**config.mk**
```make
export PLATFORM = ihp-sg13g2
export DESIGN_NAME = baud_gen_frac
export DESIGN_NICKNAME = d
export VERILOG_FILES = /design/src/rtl/baud_gen_frac.sv
export SDC_FILE = /design/constraint.sdc
export NUM_CORES = 1
export LEC_CHECK = 0
export BUFFER_PORTS_ARGS = -buffer_cell sg13g2_buf_4
export CAP_MARGIN = 15
export CORE_UTILIZATION = 45
export DETAILED_ROUTE_END_ITERATION = 10
export GPL_ROUTABILITY_DRIVEN = 0
export HOLD_SLACK_MARGIN = 0.05
export PLACE_DENSITY_LB_ADDON = 0.25
export SLEW_MARGIN = 20
export SYNTH_ARGS = -nofsm -noshare
export SYNTH_HDL_FRONTEND = slang
export SYNTH_SLANG_ARGS = --single-unit
```
**constraint.sdc**
```tcl
create_clock -name clock -period 7.2 [get_ports clock]
set_input_delay 1.44 -clock clock [delete_from_list [all_inputs] [get_ports clock]]
set_output_delay 1.44 -clock clock [all_outputs]
set_load 0.05 [all_outputs]
```
**src/rtl/baud_gen_frac.sv**
```systemverilog
// rtl/baud_gen_frac.sv - fractional-N baud tick generator with oversample, bit and mid-bit strobes
module baud_gen_frac #(
  parameter int          ACC_W    = 16,
  parameter int          OS_LOG2  = 4,
  parameter int unsigned DEF_FREQ = 576,
  parameter int unsigned DEF_MOD  = 15625
) (
  input  logic             clock,
  input  logic             reset_n,
  input  logic             enable,
  input  logic             sync,
  input  logic             cfg_we,
  input  logic [ACC_W-1:0] cfg_freq,
  input  logic [ACC_W-1:0] cfg_mod,
  output logic             ce_os,
  output logic             ce_bit,
  output logic             ce_mid,
  output logic             cfg_err
);

  localparam int OS = 1 << OS_LOG2;
  localparam logic [OS_LOG2-1:0] OS_LAST = OS_LOG2'(OS - 1);
  localparam logic [OS_LOG2-1:0] OS_MID  = OS_LOG2'(OS / 2 - 1);

  logic [ACC_W-1:0]   freq_q, freq_d;
  logic [ACC_W-1:0]   mod_q, mod_d;
  logic [ACC_W:0]     acc_q, acc_d;
  logic [OS_LOG2-1:0] os_cnt_q, os_cnt_d;
  logic               err_q, err_d;
  logic               ce_os_q, ce_bit_q, ce_mid_q;

  logic [ACC_W:0] sum;
  logic           hit;
  logic           tick;
  logic           cfg_valid;

  // acc stays below mod_r, and freq_r < mod_r, so the sum never exceeds ACC_W+1 bits
  assign sum       = acc_q + {1'b0, freq_q};
  assign hit       = (sum >= {1'b0, mod_q});
  assign cfg_valid = (cfg_freq != '0) && (cfg_freq < cfg_mod);

  always_comb begin
    freq_d   = freq_q;
    mod_d    = mod_q;
    acc_d    = acc_q;
    os_cnt_d = os_cnt_q;
    err_d    = err_q;
    tick     = 1'b0;
    if (cfg_we) begin
      err_d = ~cfg_valid;
      if (cfg_valid) begin
        freq_d = cfg_freq;
        mod_d  = cfg_mod;
      end
      // a coincident sync still restarts the phase even if the write is rejected
      if (cfg_valid || sync) begin
        acc_d    = '0;
        os_cnt_d = '0;
      end
    end else if (sync) begin
      acc_d    = '0;
      os_cnt_d = '0;
    end else if (enable) begin
      if (hit) begin
        acc_d    = sum - {1'b0, mod_q};
        tick     = 1'b1;
        os_cnt_d = os_cnt_q + 1'b1;
      end else begin
        acc_d = sum;
      end
    end
  end

  always_ff @(posedge clock or negedge reset_n) begin
    if (!reset_n) begin
      freq_q   <= ACC_W'(DEF_FREQ);
      mod_q    <= ACC_W'(DEF_MOD);
      acc_q    <= '0;
      os_cnt_q <= '0;
      err_q    <= 1'b0;
      ce_os_q  <= 1'b0;
      ce_bit_q <= 1'b0;
      ce_mid_q <= 1'b0;
    end else begin
      freq_q   <= freq_d;
      mod_q    <= mod_d;
      acc_q    <= acc_d;
      os_cnt_q <= os_cnt_d;
      err_q    <= err_d;
      ce_os_q  <= tick;
      ce_bit_q <= tick && (os_cnt_q == OS_LAST);
      ce_mid_q <= tick && (os_cnt_q == OS_MID);
    end
  end

  assign ce_os   = ce_os_q;
  assign ce_bit  = ce_bit_q;
  assign ce_mid  = ce_mid_q;
  assign cfg_err = err_q;

endmodule
```
**ihp-sg13g2_excerpts/config.mk**
```make
# Excerpt of ihp-sg13g2/config.mk
# A value set with ?= is a default, which the design's own settings replace.
export DONT_USE_CELLS += \
sg13g2_lgcp_1 \
sg13g2_sighold \
sg13g2_slgcp_1 \
sg13g2_dfrbp_2
export IO_PLACER_V ?= Metal2
export IO_PLACER_H ?= Metal3
export CORE_MARGIN ?= 17.5
export PLACE_DENSITY ?= 0.65
export MIN_ROUTING_LAYER    ?= Metal2
export MAX_ROUTING_LAYER    ?= Metal5
```
**ihp-sg13g2_excerpts/tech.lef**
```lef
# Excerpt of ihp-sg13g2/lef/sg13g2_tech.lef
LAYER Metal1
  TYPE ROUTING ;
  DIRECTION HORIZONTAL ;
  PITCH 0.42 ;
  WIDTH 0.16 ;
END Metal1
LAYER Metal2
  TYPE ROUTING ;
  DIRECTION VERTICAL ;
  PITCH 0.48 ;
  WIDTH 0.20 ;
END Metal2
LAYER Metal3
  TYPE ROUTING ;
  DIRECTION HORIZONTAL ;
  PITCH 0.42 ;
  WIDTH 0.20 ;
END Metal3
LAYER Metal4
  TYPE ROUTING ;
  DIRECTION VERTICAL ;
  PITCH 0.48 ;
  WIDTH 0.20 ;
END Metal4
LAYER Metal5
  TYPE ROUTING ;
  DIRECTION HORIZONTAL ;
  PITCH 0.42 ;
  WIDTH 0.20 ;
END Metal5
# Excerpt of ihp-sg13g2/lef/sg13g2_stdcell.lef
SITE CoreSite
  CLASS CORE ;
  SIZE 0.48 BY 3.78 ;
END CoreSite
```
**ihp-sg13g2_excerpts/setRC.tcl**
```tcl
# Excerpt of ihp-sg13g2/setRC.tcl
# Resistance in kohm and capacitance in pF, per um of wire. Final timing uses extracted values instead.
set_layer_rc -layer Metal2 -resistance 2.53519E-03 -capacitance 1.69121E-04
set_layer_rc -layer Metal3 -resistance 1.54329E-03 -capacitance 1.82832E-04
set_layer_rc -layer Metal4 -resistance 6.31424E-04 -capacitance 1.66454E-04
set_layer_rc -layer Metal5 -resistance 6.84051E-04 -capacitance 8.57431E-05
set_wire_rc -signal -resistance 2.07259E-03 -capacitance 1.73072E-04
set_wire_rc -clock -resistance 2.48603E-03 -capacitance 1.44812E-04
```
**ihp-sg13g2_excerpts/cells.lib**
```liberty
/* Excerpt of the cell library that the flow read, with its values unchanged. Cells: for some kinds
   of gate, the type with the most instances after synthesis (run 1). Some cells of the worst setup
   path after layout (run 1) are included. Some of that path's arcs have their delay table, with
   only the index points near the path's slews and loads. Of an arc's conditions, only those that
   set its delay on the path are kept. Everything else is left out. */
/* ihp-sg13g2/lib/sg13g2_stdcell_typ_1p20V_25C.lib */
library (sg13g2_stdcell_typ_1p20V_25C) {
  delay_model : table_lookup;
  capacitive_load_unit (1,pf);
  leakage_power_unit : "1pW";
  time_unit : "1ns";
  voltage_unit : "1V";
  nom_temperature : 25;
  nom_voltage : 1.2;
  operating_conditions (sg13g2_stdcell_typ_1p20V_25C) {
    process : 1;
    temperature : 25;
    voltage : 1.2;
  }
  lu_table_template (TIMING_DELAY_7x7ds1) {
    variable_1 : input_net_transition;
    variable_2 : total_output_net_capacitance;
  }
  cell (sg13g2_a21oi_1) {
    area : 9.072;
    cell_leakage_power : 114.477;
    pin (Y) {
      direction : "output";
      function : "!((A1*A2)+B1)";
    }
    pin (A1) {
      direction : "input";
      capacitance : 0.00301392;
    }
    pin (A2) {
      direction : "input";
      capacitance : 0.00304949;
    }
    pin (B1) {
      direction : "input";
      capacitance : 0.00287829;
    }
  }
  cell (sg13g2_a22oi_1) {
    area : 10.8486;
    pin (Y) {
      direction : "output";
      function : "!((A1*A2)+(B1*B2))";
      timing () {
        related_pin : "A2";
        timing_sense : negative_unate;
        timing_type : combinational;
        when : "(A1 * B1)";
        cell_rise (TIMING_DELAY_7x7ds1) {
          index_1 ("0.0966, 0.174, 0.3294");
          index_2 ("0.001, 0.0234");
          values ( \
            "0.0914372, 0.225951", \
            "0.110246, 0.254308", \
            "0.135567, 0.304329" \
          );
        }
      }
    }
    pin (A1) {
      direction : "input";
      capacitance : 0.00310361;
    }
    pin (A2) {
      direction : "input";
      capacitance : 0.00309569;
    }
    pin (B1) {
      direction : "input";
      capacitance : 0.00303787;
    }
    pin (B2) {
      direction : "input";
      capacitance : 0.00301539;
    }
  }
  cell (sg13g2_buf_1) {
    area : 7.2576;
    pin (X) {
      direction : "output";
      function : "A";
      timing () {
        related_pin : "A";
        timing_sense : positive_unate;
        timing_type : combinational;
        cell_rise (TIMING_DELAY_7x7ds1) {
          index_1 ("0.3294, 0.6408");
          index_2 ("0.0234, 0.039, 0.0648");
          values ( \
            "0.202704, 0.246186, 0.317797", \
            "0.249008, 0.292117, 0.363637" \
          );
        }
      }
    }
    pin (A) {
      direction : "input";
      capacitance : 0.00226339;
    }
  }
  cell (sg13g2_dfrbpq_1) {
    area : 48.9888;
    cell_leakage_power : 510.516;
    pin (Q) {
      direction : "output";
      function : "IQ";
      timing () {
        related_pin : "CLK";
        timing_sense : non_unate;
        timing_type : rising_edge;
        cell_fall (TIMING_DELAY_7x7ds1) {
          index_1 ("0.0186, 0.0966");
          index_2 ("0.0234, 0.039, 0.0648");
          values ( \
            "0.209118, 0.243731, 0.300859", \
            "0.246853, 0.281603, 0.338701" \
          );
        }
      }
    }
    pin (CLK) {
      direction : "input";
      capacitance : 0.00276968;
    }
    pin (D) {
      direction : "input";
      capacitance : 0.00141962;
    }
    pin (RESET_B) {
      direction : "input";
      capacitance : 0.00508666;
    }
    ff (IQ,IQN) {
      clear : "RESET_B'";
      clocked_on : "CLK";
      next_state : "D";
    }
  }
  cell (sg13g2_nand2_1) {
    area : 7.2576;
    cell_leakage_power : 81.2456;
    pin (Y) {
      direction : "output";
      function : "!(A*B)";
    }
    pin (A) {
      direction : "input";
      capacitance : 0.00288593;
    }
    pin (B) {
      direction : "input";
      capacitance : 0.00297812;
    }
  }
  cell (sg13g2_nand4_1) {
    area : 10.8864;
    pin (Y) {
      direction : "output";
      function : "!(A*B*C*D)";
      timing () {
        related_pin : "B";
        timing_sense : negative_unate;
        timing_type : combinational;
        cell_fall (TIMING_DELAY_7x7ds1) {
          index_1 ("0.0186, 0.0966, 0.174, 0.3294");
          index_2 ("0.001, 0.0234, 0.039");
          values ( \
            "0.0712232, 0.249198, 0.371532", \
            "0.0971045, 0.281225, 0.404159", \
            "0.115536, 0.311595, 0.435433", \
            "0.142168, 0.366828, 0.495835" \
          );
        }
      }
    }
    pin (A) {
      direction : "input";
      capacitance : 0.00287103;
    }
    pin (B) {
      direction : "input";
      capacitance : 0.00301034;
    }
    pin (C) {
      direction : "input";
      capacitance : 0.00302907;
    }
    pin (D) {
      direction : "input";
      capacitance : 0.00299934;
    }
  }
  cell (sg13g2_nor2_1) {
    area : 7.2576;
    cell_leakage_power : 82.9235;
    pin (Y) {
      direction : "output";
      function : "!(A+B)";
    }
    pin (A) {
      direction : "input";
      capacitance : 0.00304068;
    }
    pin (B) {
      direction : "input";
      capacitance : 0.00291906;
    }
  }
  cell (sg13g2_o21ai_1) {
    area : 9.072;
    cell_leakage_power : 126.64;
    pin (Y) {
      direction : "output";
      function : "!((A1+A2)*B1)";
      timing () {
        related_pin : "A2";
        timing_sense : negative_unate;
        timing_type : combinational;
        cell_rise (TIMING_DELAY_7x7ds1) {
          index_1 ("0.0186, 0.0966");
          index_2 ("0.001, 0.0234, 0.039");
          values ( \
            "0.0584838, 0.216364, 0.323736", \
            "0.0878974, 0.251992, 0.359716" \
          );
        }
      }
    }
    pin (A1) {
      direction : "input";
      capacitance : 0.00337155;
    }
    pin (A2) {
      direction : "input";
      capacitance : 0.0033406;
    }
    pin (B1) {
      direction : "input";
      capacitance : 0.00320963;
    }
  }
  cell (sg13g2_or3_1) {
    area : 12.7008;
    pin (X) {
      direction : "output";
      function : "(A+B+C)";
      timing () {
        related_pin : "A";
        timing_sense : positive_unate;
        timing_type : combinational;
        cell_rise (TIMING_DELAY_7x7ds1) {
          index_1 ("0.3294, 0.6408, 1.263");
          index_2 ("0.001, 0.0234");
          values ( \
            "0.174046, 0.245745", \
            "0.231771, 0.310101", \
            "0.308918, 0.400592" \
          );
        }
      }
    }
    pin (A) {
      direction : "input";
      capacitance : 0.00259423;
    }
    pin (B) {
      direction : "input";
      capacitance : 0.00252763;
    }
    pin (C) {
      direction : "input";
      capacitance : 0.00240308;
    }
  }
  cell (sg13g2_xor2_1) {
    area : 14.5152;
    pin (X) {
      direction : "output";
      function : "(A^B)";
      timing () {
        related_pin : "B";
        timing_sense : positive_unate;
        timing_type : combinational;
        when : "!A";
        cell_fall (TIMING_DELAY_7x7ds1) {
          index_1 ("0.0186, 0.0966");
          index_2 ("0.001, 0.0234, 0.039");
          values ( \
            "0.0809645, 0.141876, 0.177067", \
            "0.112178, 0.174534, 0.210026" \
          );
        }
      }
    }
    pin (A) {
      direction : "input";
      capacitance : 0.00574527;
    }
    pin (B) {
      direction : "input";
      capacitance : 0.00513561;
    }
  }
}
```
# Use of the excerpt's cells after synthesis (run 1)
# synth_cells_by_type
cell	count	total_area_um2
nand2_1	64	464.5
dfrbpq_1	57	2792.4
o21ai_1	55	499.0
nor2_1	42	304.8
a21oi_1	37	335.7
buf_1	31	225.0
xor2_1	25	362.9
nand4_1	17	185.1
a22oi_1	16	173.6
or3_1	12	152.4
other types (22)	271	3126.2
all cells	627	8621.4

# Cell delays on the worst setup path of the routed design (run 1)
# With extracted wires. A load is pins plus wire; the timer also models wire resistance, so a delay can differ from the table's value at that load.
# layout_path_start
path_kind	register to register
launch_clk_at_ns	0.3269
# layout_path_arcs
cell	pins	edges	wire_delay_in_ns	input_slew_ns	fanout	load_cap_pF	arc_delay_ns	t_out_ns
dfrbpq_1	CLK to Q	rise to fall	0.0000	0.0314	8	0.0337	0.2380	0.5649
a21o_1	B1 to X	fall to fall	0.0005	0.1087	3	0.0124	0.1593	0.7247
a221oi_1	A2 to Y	fall to rise	0.0001	0.0548	5	0.0233	0.3321	1.0570
or3_1	A to X	rise to rise	0.0005	0.3448	1	0.0042	0.1872	1.2447
nand4_1	B to Y	rise to fall	0.0000	0.0384	4	0.0309	0.3156	1.5603
a21oi_2	B1 to Y	fall to rise	0.0007	0.3577	1	0.0086	0.1393	1.7002
xnor2_1	A to Y	rise to rise	0.0001	0.1086	6	0.0284	0.2515	1.9518
a221oi_1	A2 to Y	rise to fall	0.0004	0.2557	1	0.0045	0.1501	2.1023
a22oi_1	A2 to Y	fall to rise	0.0001	0.1058	4	0.0191	0.2029	2.3053
nand4_1	B to Y	rise to fall	0.0003	0.2037	1	0.0064	0.1692	2.4748
nand4_1	A to Y	fall to rise	0.0001	0.1303	5	0.0246	0.1524	2.6273
a22oi_1	B2 to Y	rise to fall	0.0006	0.1250	5	0.0232	0.1822	2.8100
nand4_1	B to Y	fall to rise	0.0005	0.2043	1	0.0056	0.1011	2.9116
nand4_1	C to Y	rise to fall	0.0001	0.0751	3	0.0144	0.2058	3.1175
o21ai_1	A1 to Y	fall to rise	0.0002	0.1878	8	0.0423	0.4185	3.5362
buf_1	A to X	rise to rise	0.0002	0.4372	5	0.0445	0.2765	3.8129
nand2_2	A to Y	rise to fall	0.0016	0.1875	1	0.0061	0.0784	3.8929
xor2_1	B to X	fall to fall	0.0000	0.0570	1	0.0041	0.1048	3.9977
o21ai_1	A2 to Y	fall to rise	0.0000	0.0711	1	0.0030	0.0929	4.0906
# layout_path_end
t_arrival_ns	4.0906
required_time_ns	7.3964
path_slack_ns	3.3058

==> flow_summary.html, run 1 <==
<table>
<tr><th>Metric</th><th>Value</th></tr>
<tr><th colspan="2">Critical path</th></tr>
<tr><td>Type of destination of the critical path</td><td>register</td></tr>
<tr><td>Crit path kind</td><td>register to register</td></tr>
<tr><td>Critical Path RT</td><td>7400 ps</td></tr>
<tr><td>RR Startpoint</td><td>acc_q[1]$_DFFE_PN0P_</td></tr>
<tr><td>Register-to-register setup slack</td><td>3310 ps</td></tr>
<tr><td>Critical path peak fanout</td><td>8</td></tr>
<tr><td>Critical Path AT</td><td>4090 ps</td></tr>
<tr><td>Worst R2R Path Depth</td><td>18</td></tr>
<tr><td>Worst R2R End</td><td>acc_q[6]$_DFFE_PN0P_</td></tr>
<tr><td>Startpoint kind of the worst setup timing path</td><td>register</td></tr>
<tr><th colspan="2">Floorplanning</th></tr>
<tr><td>Count of inserted tapcells</td><td>0</td></tr>
<tr><td>Die Y</td><td>173 um</td></tr>
<tr><td>I/O pins</td><td>41</td></tr>
<tr><td>Area of the core</td><td>18700 um2</td></tr>
<tr><td>Effective utilization at floorplan</td><td>46.0%</td></tr>
<tr><td>Die Area</td><td>30100 um2</td></tr>
<tr><td>Number of rows in the core area</td><td>36</td></tr>
<tr><td>Width of the chip</td><td>173 um</td></tr>
<tr><th colspan="2">Placed design</th></tr>
<tr><td>Placed Instances</td><td>657</td></tr>
<tr><td>DPL Wire Length</td><td>13700 um</td></tr>
<tr><td>Worst setup slack before clock tree synthesis</td><td>3280 ps</td></tr>
<tr><td>Count of input and output buffers</td><td>40</td></tr>
<tr><th colspan="2">Detailed routing</th></tr>
<tr><td>Average wire length per cell after detail routing</td><td>25.6 um</td></tr>
<tr><td>Total DRC errors in the routed layout</td><td>0</td></tr>
<tr><td>Vias per inst</td><td>6.67</td></tr>
<tr><td>Antenna-violating nets left</td><td>0</td></tr>
<tr><td>Number of vias after detailed routing</td><td>4543</td></tr>
<tr><td>Initial DRT Pass Iterations</td><td>4</td></tr>
<tr><td>Starting DRT DRC Count</td><td>311</td></tr>
<tr><td>Routed wire length</td><td>17400 um</td></tr>
<tr><th colspan="2">Timing</th></tr>
<tr><td>Fin crit share</td><td>54.1%</td></tr>
<tr><td>Layout Skew</td><td>8.09 ps</td></tr>
<tr><td>Slew Limit Fails</td><td>0</td></tr>
<tr><td>Maximum clock frequency</td><td>257 MHz</td></tr>
<tr><td>Minimum clock period</td><td>3890 ps</td></tr>
<tr><td>Total negative setup slack</td><td>0 ps</td></tr>
<tr><td>Pins over their fanout limit</td><td>1</td></tr>
<tr><td>Fin. Hold Viols</td><td>0</td></tr>
<tr><td>Post-route worst setup slack</td><td>3310 ps</td></tr>
<tr><td>Relative slew slack</td><td>82.6%</td></tr>
<tr><td>Worst Max-Slew Pin Slew</td><td>437 ps</td></tr>
<tr><td>Final setup fails</td><td>0</td></tr>
<tr><td>RSZ-0062 raised after global routing</td><td>false</td></tr>
<tr><th colspan="2">Global route</th></tr>
<tr><td>Maximum number of pins on one net before global-route repair</td><td>17</td></tr>
<tr><td>Number of global-route vias before repair</td><td>4469</td></tr>
<tr><td>Gr usage total</td><td>7.96%</td></tr>
<tr><td>Overflow left after global routing</td><td>0</td></tr>
<tr><td>First-pass GRT wire length</td><td>27900 um</td></tr>
<tr><td>Antenna violations before repair</td><td>0</td></tr>
<tr><th colspan="2">Layout</th></tr>
<tr><td>N_diodes</td><td>0</td></tr>
<tr><td>Fraction of final layout cells sized beyond drive strength 1</td><td>10.7%</td></tr>
<tr><td>Highest-count cells in the layout ignoring fill and taps</td><td>sg13g2_nand2_1, sg13g2_dfrbpq_1, sg13g2_o21ai_1, sg13g2_nor2_1, sg13g2_buf_4</td></tr>
<tr><td>Number of filler cells placed in the layout</td><td>1114</td></tr>
<tr><td>Final-stage net count</td><td>713</td></tr>
<tr><td>Post-Layout Cell Count</td><td>681</td></tr>
<tr><td>Commonest non-fill, non-tap cell in the layout</td><td>sg13g2_nand2_1</td></tr>
<tr><td>Multi-input gate area in the final layout</td><td>5270 um2</td></tr>
<tr><td>Seq. cell area</td><td>2790 um2</td></tr>
<tr><td>Signed area change from the synthesized netlist to the final layout</td><td>9.81%</td></tr>
<tr><th colspan="2">Synth</th></tr>
<tr><td>Summed instance area of the synthesized netlist</td><td>8620 um2</td></tr>
<tr><td>Average cell area after synthesis</td><td>13.8 um2</td></tr>
<tr><td>Number of different library cells in the post-synthesis netlist</td><td>32</td></tr>
<tr><td>Post-synthesis net count</td><td>664</td></tr>
<tr><td>Synth Warn #</td><td>1</td></tr>
<tr><td>Primary flip-flop cell chosen by synthesis mapping</td><td>sg13g2_dfrbpq_1</td></tr>
<tr><td>Sequential element share of the synthesized area</td><td>32.4%</td></tr>
<tr><td>Number of flip-flops and latches in the synthesized netlist</td><td>57</td></tr>
<tr><td>Synth Instances</td><td>627</td></tr>
<tr><th colspan="2">Clock tree</th></tr>
<tr><td>Clock tree from TritonCTS</td><td>done</td></tr>
<tr><td>Clk buf depth</td><td>2</td></tr>
<tr><td>TritonCTS Buffers</td><td>17</td></tr>
<tr><td>Clk root buf</td><td>sg13g2_buf_4</td></tr>
<tr><td>Total number of H-tree levels</td><td>4</td></tr>
<tr><td>Cts-stage hold buffer count</td><td>0</td></tr>
<tr><td>Clock-pin slew on the worst setup and hold paths</td><td>30 ps</td></tr>
<tr><td>Clock Latency Late Sink</td><td>330 ps</td></tr>
<tr><td>Clock tree sinks</td><td>57</td></tr>
<tr><td>Setup fix buffers added after clock tree synthesis</td><td>0</td></tr>
<tr><td>Number of resized instances in the post-cts repair step</td><td>0</td></tr>
<tr><th colspan="2">Flow run</th></tr>
<tr><td>Max-capacitance violation count</td><td>0</td></tr>
<tr><th colspan="2">Min path</th></tr>
<tr><td>Worst Hold Path Cells</td><td>2</td></tr>
<tr><td>Endpoint, Worst Hold</td><td>acc_q[13]$_DFFE_PN0P_</td></tr>
<tr><td>Min-Delay Path Class</td><td>register to register</td></tr>
<tr><td>Beginning of the worst hold path</td><td>acc_q[13]$_DFFE_PN0P_</td></tr>
<tr><th colspan="2">Outcome</th></tr>
<tr><td>Failing checks</td><td>max-fanout violations</td></tr>
<tr><td>Outcome</td><td>complete, but fails checks</td></tr>
<tr><th colspan="2">Power</th></tr>
<tr><td>Power density normalized to cell area</td><td>169 nW/um2</td></tr>
<tr><td>Overall Power</td><td>1.60 mW</td></tr>
<tr><td>Worst supply voltage drop on vdd</td><td>1.70 mV</td></tr>
<tr><td>Leak pwr</td><td>627 nW</td></tr>
</table>
[worst max-delay path by stage]
stage,startpoint,end,slack [ps],cells past startpoint
after detailed placement,cfg_mod[0],freq_q[6]$_DFFE_PN1P_,3280,21
final,acc_q[1]$_DFFE_PN0P_,acc_q[6]$_DFFE_PN0P_,3310,18
after CTS,acc_q[1]$_DFFE_PN0P_,acc_q[6]$_DFFE_PN0P_,3320,18
after global placement,cfg_mod[1],acc_q[5]$_DFFE_PN0P_,3390,19
after floorplan,cfg_mod[0],acc_q[16]$_DFFE_PN0P_,4000,17
after global routing,acc_q[1]$_DFFE_PN0P_,acc_q[8]$_DFFE_PN0P_,2920,18
[where the power goes]
| group | switching, mW | internal (mW) |
|---|---|---|
| Clock | 0.0985 | 0.170 |
| Sequential | 0.0575 | 0.514 |
| Combinational | 0.447 | 0.311 |
| Total | 0.603 | 0.995 |
[sequential cells by signal (all words and copies together), names as in the netlist]
name      count
acc_q        17
mod_q        16
freq_q       16
ce_mid        1
os_cnt_q      4
ce_bit        1
ce_os         1
cfg_err       1
[layout make-up]
type                       count  share of cell area [%]
clock inverter                 7                   0.402
timing repair buffer          71                    8.51
multi-input combinational    497                    55.6
inverter                      32                    1.84
sequential                    57                    29.5
clock buffer                  17                    4.14
[routing by layer]
| layer | routed length [um] | share of wire, % | vias to the layer above | GRT usage, % |
|---|---|---|---|---|
| Metal1 | - | - | 2344 | - |
| Metal2 | 9250 | 53 | 2067 | 21.3 |
| Metal3 | 7330 | 42 | 126 | 11.6 |
| Metal4 | 805 | 4.6 | 6 | 0.0597 |
| Metal5 | 50 | 0.29 | - | 0 |
[metrics by stage]
step | utilization (%) | cell area, um2 | hold WS [ps]
2_1_floorplan | - | 8620 | 281
3_3_place_gp | 48.2 | 9040 | 289
3_5_place_dp | 48.2 | 9040 | 305
4_1_cts | 50.5 | 9470 | 313
5_1_grt | 50.5 | 9470 | 326
6_report | 50.5 | 9470 | 311
[kinds of logic after synthesis]
family                 after synthesis  share of synthesized area, %
AND/OR/NAND/NOR                    266                          28.3
AO/OA/AOI/OAI                      152                          18.6
buffers and inverters               73                          6.55
XOR/XNOR                            59                          9.93
flip-flops                          57                          32.4
multiplexers                        20                          4.21
[Yosys cell counts, types with 2 or more instances]
cell,instances,share of area (%)
sg13g2_nand2_1,64,5.4
sg13g2_dfrbpq_1,57,32
sg13g2_o21ai_1,55,5.8
sg13g2_nor2_1,42,3.5
sg13g2_a21oi_1,37,3.9
sg13g2_xnor2_1,34,5.7
sg13g2_inv_1,32,2.0
sg13g2_buf_1,31,2.6
sg13g2_xor2_1,25,4.2
sg13g2_a21o_1,22,3.2
sg13g2_nor3_1,21,2.2
sg13g2_and2_1,20,2.1
sg13g2_mux2_1,20,4.2
sg13g2_a221oi_1,18,3.0
sg13g2_nand4_1,17,2.1
sg13g2_a22oi_1,16,2.0
sg13g2_nand2b_1,13,1.4
sg13g2_nor2b_1,12,1.3
sg13g2_or2_1,12,1.3
sg13g2_or3_1,12,1.8
sg13g2_nand3_1,10,1.1
sg13g2_nor4_1,10,1.3
sg13g2_nand2_2,9,1.1
sg13g2_or4_1,9,1.5
sg13g2_and3_1,8,1.2
sg13g2_a21oi_2,4,0.67
sg13g2_buf_8,4,1.1
sg13g2_nand3b_1,4,0.59
sg13g2_buf_2,3,0.32
sg13g2_buf_4,3,0.51
sg13g2_nor3_2,2,0.38
[critical path, cell delays in order (launching register included)]
cell,delay (ps)
sg13g2_dfrbpq_1,240
sg13g2_a21o_1,160
sg13g2_a221oi_1,330
sg13g2_or3_1,190
sg13g2_nand4_1,320
sg13g2_a21oi_2,140
sg13g2_xnor2_1,250
sg13g2_a221oi_1,150
sg13g2_a22oi_1,200
sg13g2_nand4_1,170
sg13g2_nand4_1,150
sg13g2_a22oi_1,180
sg13g2_nand4_1,100
sg13g2_nand4_1,210
sg13g2_o21ai_1,420
sg13g2_buf_1,280
sg13g2_nand2_2,80
sg13g2_xor2_1,100
sg13g2_o21ai_1,90
Note: power is estimated with default switching activity, not from simulation.
==> inputs of run 2 (changes only) <==
--- a/config.mk
+++ b/config.mk
@@ -5,6 +5,7 @@
 export SDC_FILE = /design/constraint.sdc
 export NUM_CORES = 1
 export LEC_CHECK = 0
+export ABC_AREA = 1
 export BUFFER_PORTS_ARGS = -buffer_cell sg13g2_buf_4
 export CAP_MARGIN = 15
 export CORE_UTILIZATION = 45
==> constraint.sdc (replaced) <==
create_clock -name clock -period 3.8 [get_ports clock]
set_input_delay 0.76 -clock clock [delete_from_list [all_inputs] [get_ports clock]]
set_output_delay 0.76 -clock clock [all_outputs]
set_load 0.05 [all_outputs]
==> flow_summary.html, run 2 <==
<table>
<tr><th>Metric</th><th>Value</th></tr>
<tr><th colspan="2">Timing</th></tr>
<tr><td>Relative slew slack</td><td>87.6% (+5.0 points)</td></tr>
<tr><td>Pins over their fanout limit</td><td>1 (unchanged)</td></tr>
<tr><td>Fin. Hold Viols</td><td>0 (unchanged)</td></tr>
<tr><td>RSZ-0062 raised after global routing</td><td>false</td></tr>
<tr><td>Fin Hold WS</td><td>286 ps (-25.0 ps)</td></tr>
<tr><td>Total negative setup slack</td><td>0 ps (unchanged)</td></tr>
<tr><td>Worst Max-Slew Pin Slew</td><td>312 ps (-125 ps)</td></tr>
<tr><td>Layout Skew</td><td>5.75 ps (-2.34 ps)</td></tr>
<tr><td>Maximum clock frequency</td><td>328 MHz (+28%)</td></tr>
<tr><td>Final setup fails</td><td>0 (unchanged)</td></tr>
<tr><td>Fin crit share</td><td>80.2% (+26 points)</td></tr>
<tr><td>Minimum clock period</td><td>3050 ps (-848 ps)</td></tr>
<tr><td>Slew Limit Fails</td><td>0 (unchanged)</td></tr>
<tr><th colspan="2">Global route</th></tr>
<tr><td>First-pass GRT wire length</td><td>22400 um (-20%)</td></tr>
<tr><td>Overflow left after global routing</td><td>0 (unchanged)</td></tr>
<tr><td>Antenna violations before repair</td><td>0 (unchanged)</td></tr>
<tr><td>Gr usage total</td><td>7.60% (-0.35 points)</td></tr>
<tr><td>Number of global-route vias before repair</td><td>3741 (-16%)</td></tr>
<tr><td>Maximum number of pins on one net before global-route repair</td><td>17 (unchanged)</td></tr>
<tr><th colspan="2">Synth</th></tr>
<tr><td>Ranking of synthesized cells by instance count</td><td>sg13g2_nand2_1, sg13g2_inv_1, sg13g2_o21ai_1</td></tr>
<tr><td>Biggest area contributors in the synthesized netlist</td><td>sg13g2_dfrbpq_1, sg13g2_nand2_1, sg13g2_o21ai_1</td></tr>
<tr><td>Summed instance area of the synthesized netlist</td><td>7100 um2 (-18%)</td></tr>
<tr><td>Synth Warn #</td><td>1 (unchanged)</td></tr>
<tr><td>Sequential element share of the synthesized area</td><td>39.3% (+6.9 points)</td></tr>
<tr><td>Primary flip-flop cell chosen by synthesis mapping</td><td>sg13g2_dfrbpq_1</td></tr>
<tr><td>Largest area contributor in the netlist</td><td>sg13g2_dfrbpq_1</td></tr>
<tr><td>Area share of the largest cell type after synthesis</td><td>39.3% (+6.9 points)</td></tr>
<tr><td>Number of different library cells in the post-synthesis netlist</td><td>28 (-13%)</td></tr>
<tr><td>Most frequent cell after synthesis</td><td>sg13g2_nand2_1</td></tr>
<tr><td>Number of flip-flops and latches in the synthesized netlist</td><td>57 (unchanged)</td></tr>
<tr><td>Post-synthesis net count</td><td>609 (-8.3%)</td></tr>
<tr><td>Synth Instances</td><td>572 (-8.8%)</td></tr>
<tr><td>Average cell area after synthesis</td><td>12.4 um2 (-9.7%)</td></tr>
<tr><th colspan="2">Detailed routing</th></tr>
<tr><td>Average wire length per cell after detail routing</td><td>21.6 um (-16%)</td></tr>
<tr><td>Initial DRT Pass Iterations</td><td>5 (+1)</td></tr>
<tr><td>Routed wire length</td><td>14000 um (-20%)</td></tr>
<tr><td>Antenna-violating nets left</td><td>0 (unchanged)</td></tr>
<tr><td>Vias per inst</td><td>5.82 (-13%)</td></tr>
<tr><td>Starting DRT DRC Count</td><td>257 (-17%)</td></tr>
<tr><td>Total DRC errors in the routed layout</td><td>0 (unchanged)</td></tr>
<tr><td>Number of vias after detailed routing</td><td>3774 (-17%)</td></tr>
<tr><th colspan="2">Critical path</th></tr>
<tr><td>Crit path kind</td><td>register to register</td></tr>
<tr><td>Critical Path AT</td><td>3260 ps (-830 ps)</td></tr>
<tr><td>Delay of the slowest cell on the worst path</td><td>220 ps (-200 ps)</td></tr>
<tr><td>Startpoint kind of the worst setup timing path</td><td>register</td></tr>
<tr><td>Crit-path slowest cell</td><td>sg13g2_dfrbpq_1</td></tr>
<tr><td>Critical Path RT</td><td>4010 ps (-3390 ps)</td></tr>
<tr><td>Critical path peak fanout</td><td>8 (unchanged)</td></tr>
<tr><td>CP Buf/Inv Count</td><td>2 (+1)</td></tr>
<tr><td>Type of destination of the critical path</td><td>register</td></tr>
<tr><td>Delay-heaviest family, CP</td><td>simple AND/OR/NAND/NOR gates</td></tr>
<tr><th colspan="2">Layout</th></tr>
<tr><td>Final-stage net count</td><td>680 (-4.6%)</td></tr>
<tr><td>Max FFs per register</td><td>17 (unchanged)</td></tr>
<tr><td>Register name with the most flops</td><td>acc_q</td></tr>
<tr><td>Largest regs</td><td>acc_q (17), freq_q (16), mod_q (16)</td></tr>
<tr><td>Fraction of final layout cells sized beyond drive strength 1</td><td>12.0% (+1.3 points)</td></tr>
<tr><td>Signed area change from the synthesized netlist to the final layout</td><td>14.4%</td></tr>
<tr><td>N_diodes</td><td>0 (unchanged)</td></tr>
<tr><td>Commonest non-fill, non-tap cell in the layout</td><td>sg13g2_nand2_1</td></tr>
<tr><td>Highest-count cells in the layout ignoring fill and taps</td><td>sg13g2_nand2_1, sg13g2_inv_1, sg13g2_o21ai_1, sg13g2_dfrbpq_1, sg13g2_buf_4</td></tr>
<tr><th colspan="2">Outcome</th></tr>
<tr><td>Failing checks</td><td>max-fanout violations</td></tr>
<tr><td>Outcome</td><td>complete, but fails checks</td></tr>
<tr><th colspan="2">Clock tree</th></tr>
<tr><td>Clock Latency Late Sink</td><td>330 ps (about the same)</td></tr>
<tr><td>TritonCTS Buffers</td><td>17 (unchanged)</td></tr>
<tr><td>Clock tree from TritonCTS</td><td>done</td></tr>
<tr><td>Total number of H-tree levels</td><td>4 (unchanged)</td></tr>
<tr><td>Clock-pin slew on the worst setup and hold paths</td><td>30 ps (about the same)</td></tr>
<tr><td>Clock tree sinks</td><td>57 (unchanged)</td></tr>
<tr><td>Setup fix buffers added after clock tree synthesis</td><td>0 (unchanged)</td></tr>
<tr><td>Cts-stage hold buffer count</td><td>0 (unchanged)</td></tr>
<tr><td>Clk root buf</td><td>sg13g2_buf_4</td></tr>
<tr><td>Number of resized instances in the post-cts repair step</td><td>0 (unchanged)</td></tr>
<tr><td>Clk buf depth</td><td>2 (unchanged)</td></tr>
<tr><th colspan="2">Flow run</th></tr>
<tr><td>Max-capacitance violation count</td><td>0 (unchanged)</td></tr>
<tr><th colspan="2">Floorplanning</th></tr>
<tr><td>Die Area</td><td>25800 um2 (-14%)</td></tr>
<tr><td>Die Y</td><td>161 um (-7.4%)</td></tr>
<tr><td>Count of inserted tapcells</td><td>0 (unchanged)</td></tr>
<tr><td>Effective utilization at floorplan</td><td>46.9% (+0.87 points)</td></tr>
<tr><td>I/O pins</td><td>41 (unchanged)</td></tr>
<tr><td>Width of the chip</td><td>161 um (-7.4%)</td></tr>
<tr><td>Area of the core</td><td>15200 um2 (-19%)</td></tr>
<tr><td>Number of rows in the core area</td><td>32 (-11%)</td></tr>
<tr><th colspan="2">Power</th></tr>
<tr><td>Power density normalized to cell area</td><td>320 nW/um2 (+89%)</td></tr>
<tr><td>Leak pwr</td><td>479 nW (-24%)</td></tr>
<tr><td>Worst supply voltage drop on vdd</td><td>5.87 mV (+240%)</td></tr>
<tr><th colspan="2">Placed design</th></tr>
<tr><td>DPL Wire Length</td><td>11400 um (-17%)</td></tr>
<tr><td>Count of input and output buffers</td><td>40 (unchanged)</td></tr>
<tr><th colspan="2">Min path</th></tr>
<tr><td>Min-Delay Path Class</td><td>register to register</td></tr>
</table>
## run 2: cell types whose count changed after synthesis, moves of 12 or more
cell,delta
sg13g2_xor2_1,-20
sg13g2_nand4_1,-12
sg13g2_nor3_1,-18
sg13g2_xnor2_1,-15
sg13g2_a21oi_1,-15
sg13g2_nand3_1,+22
sg13g2_and2_1,-17
sg13g2_inv_1,+47
sg13g2_nand2_1,+106
sg13g2_a21o_1,-22
sg13g2_or3_1,-12
sg13g2_buf_1,-22
sg13g2_a221oi_1,-15
sg13g2_mux2_1,-20
## run 2: worst paths after layout
kind / endpoint / startpoint / slack, ps / cells past startpoint
max in group asynchronous: freq_q[14]$_DFFE_PN0P_ / reset_n / 2320 / 4
min in group asynchronous: os_cnt_q[2]$_DFFE_PN0P_ / reset_n / 610 / 1
max reg2reg: acc_q[10]$_DFFE_PN0P_ / acc_q[0]$_DFFE_PN0P_ / 750 / 26
min: ce_mid$_DFF_PN0_ / os_cnt_q[3]$_DFFE_PN0P_ / 290 / 1
max: acc_q[10]$_DFFE_PN0P_ / acc_q[0]$_DFFE_PN0P_ / 750 / 26
min reg2reg: ce_mid$_DFF_PN0_ / os_cnt_q[3]$_DFFE_PN0P_ / 290 / 1
## run 2: logic make-up (layout without fill, tap and decap cells)
logic type	Yosys count	count (layout)	synth area share, %
flip-flops	57	57	39.3
XOR/XNOR	24	24	4.91
buffers and inverters	93	169	8.51
AO/OA/AOI/OAI	99	99	13.2
AND/OR/NAND/NOR	299	299	34.1
## run 2: report_power, final
group	switching (mW)	internal, mW
logic	0.629	0.390
clock network	0.190	0.322
registers	0.0707	0.996
total	0.890	1.71
## run 2: final cells by class
type / instances / area (um2)
Fill cell: 904 / 7030
Multi-Input combinational cell: 422 / 3710
Sequential cell: 57 / 2790
Timing Repair Buffer: 65 / 762
Inverter: 80 / 437
Clock buffer: 17 / 392
Clock inverter: 7 / 38.1
## run 2: metal layers
metal	up-vias	wire, um	GRT usage [%]
Metal5	-	38	0
Metal1	2007	-	-
Metal2	1705	7270	18.2
Metal4	3	260	0
Metal3	59	6440	12.8
## run 2: metrics by stage
stage                     setup slack [ps]  std cells  power [mW]  util, %  instance area, um2
after global routing                   342        648        2.79     53.6                8130
after detailed placement               475        624        2.08     50.8                7700
after CTS                              764        648        2.60     53.6                8130
final                                  754        648        2.60     53.6                8130
after global placement                 477        624        2.05     50.8                7700
after floorplan                       1420        572        1.93        -                7100
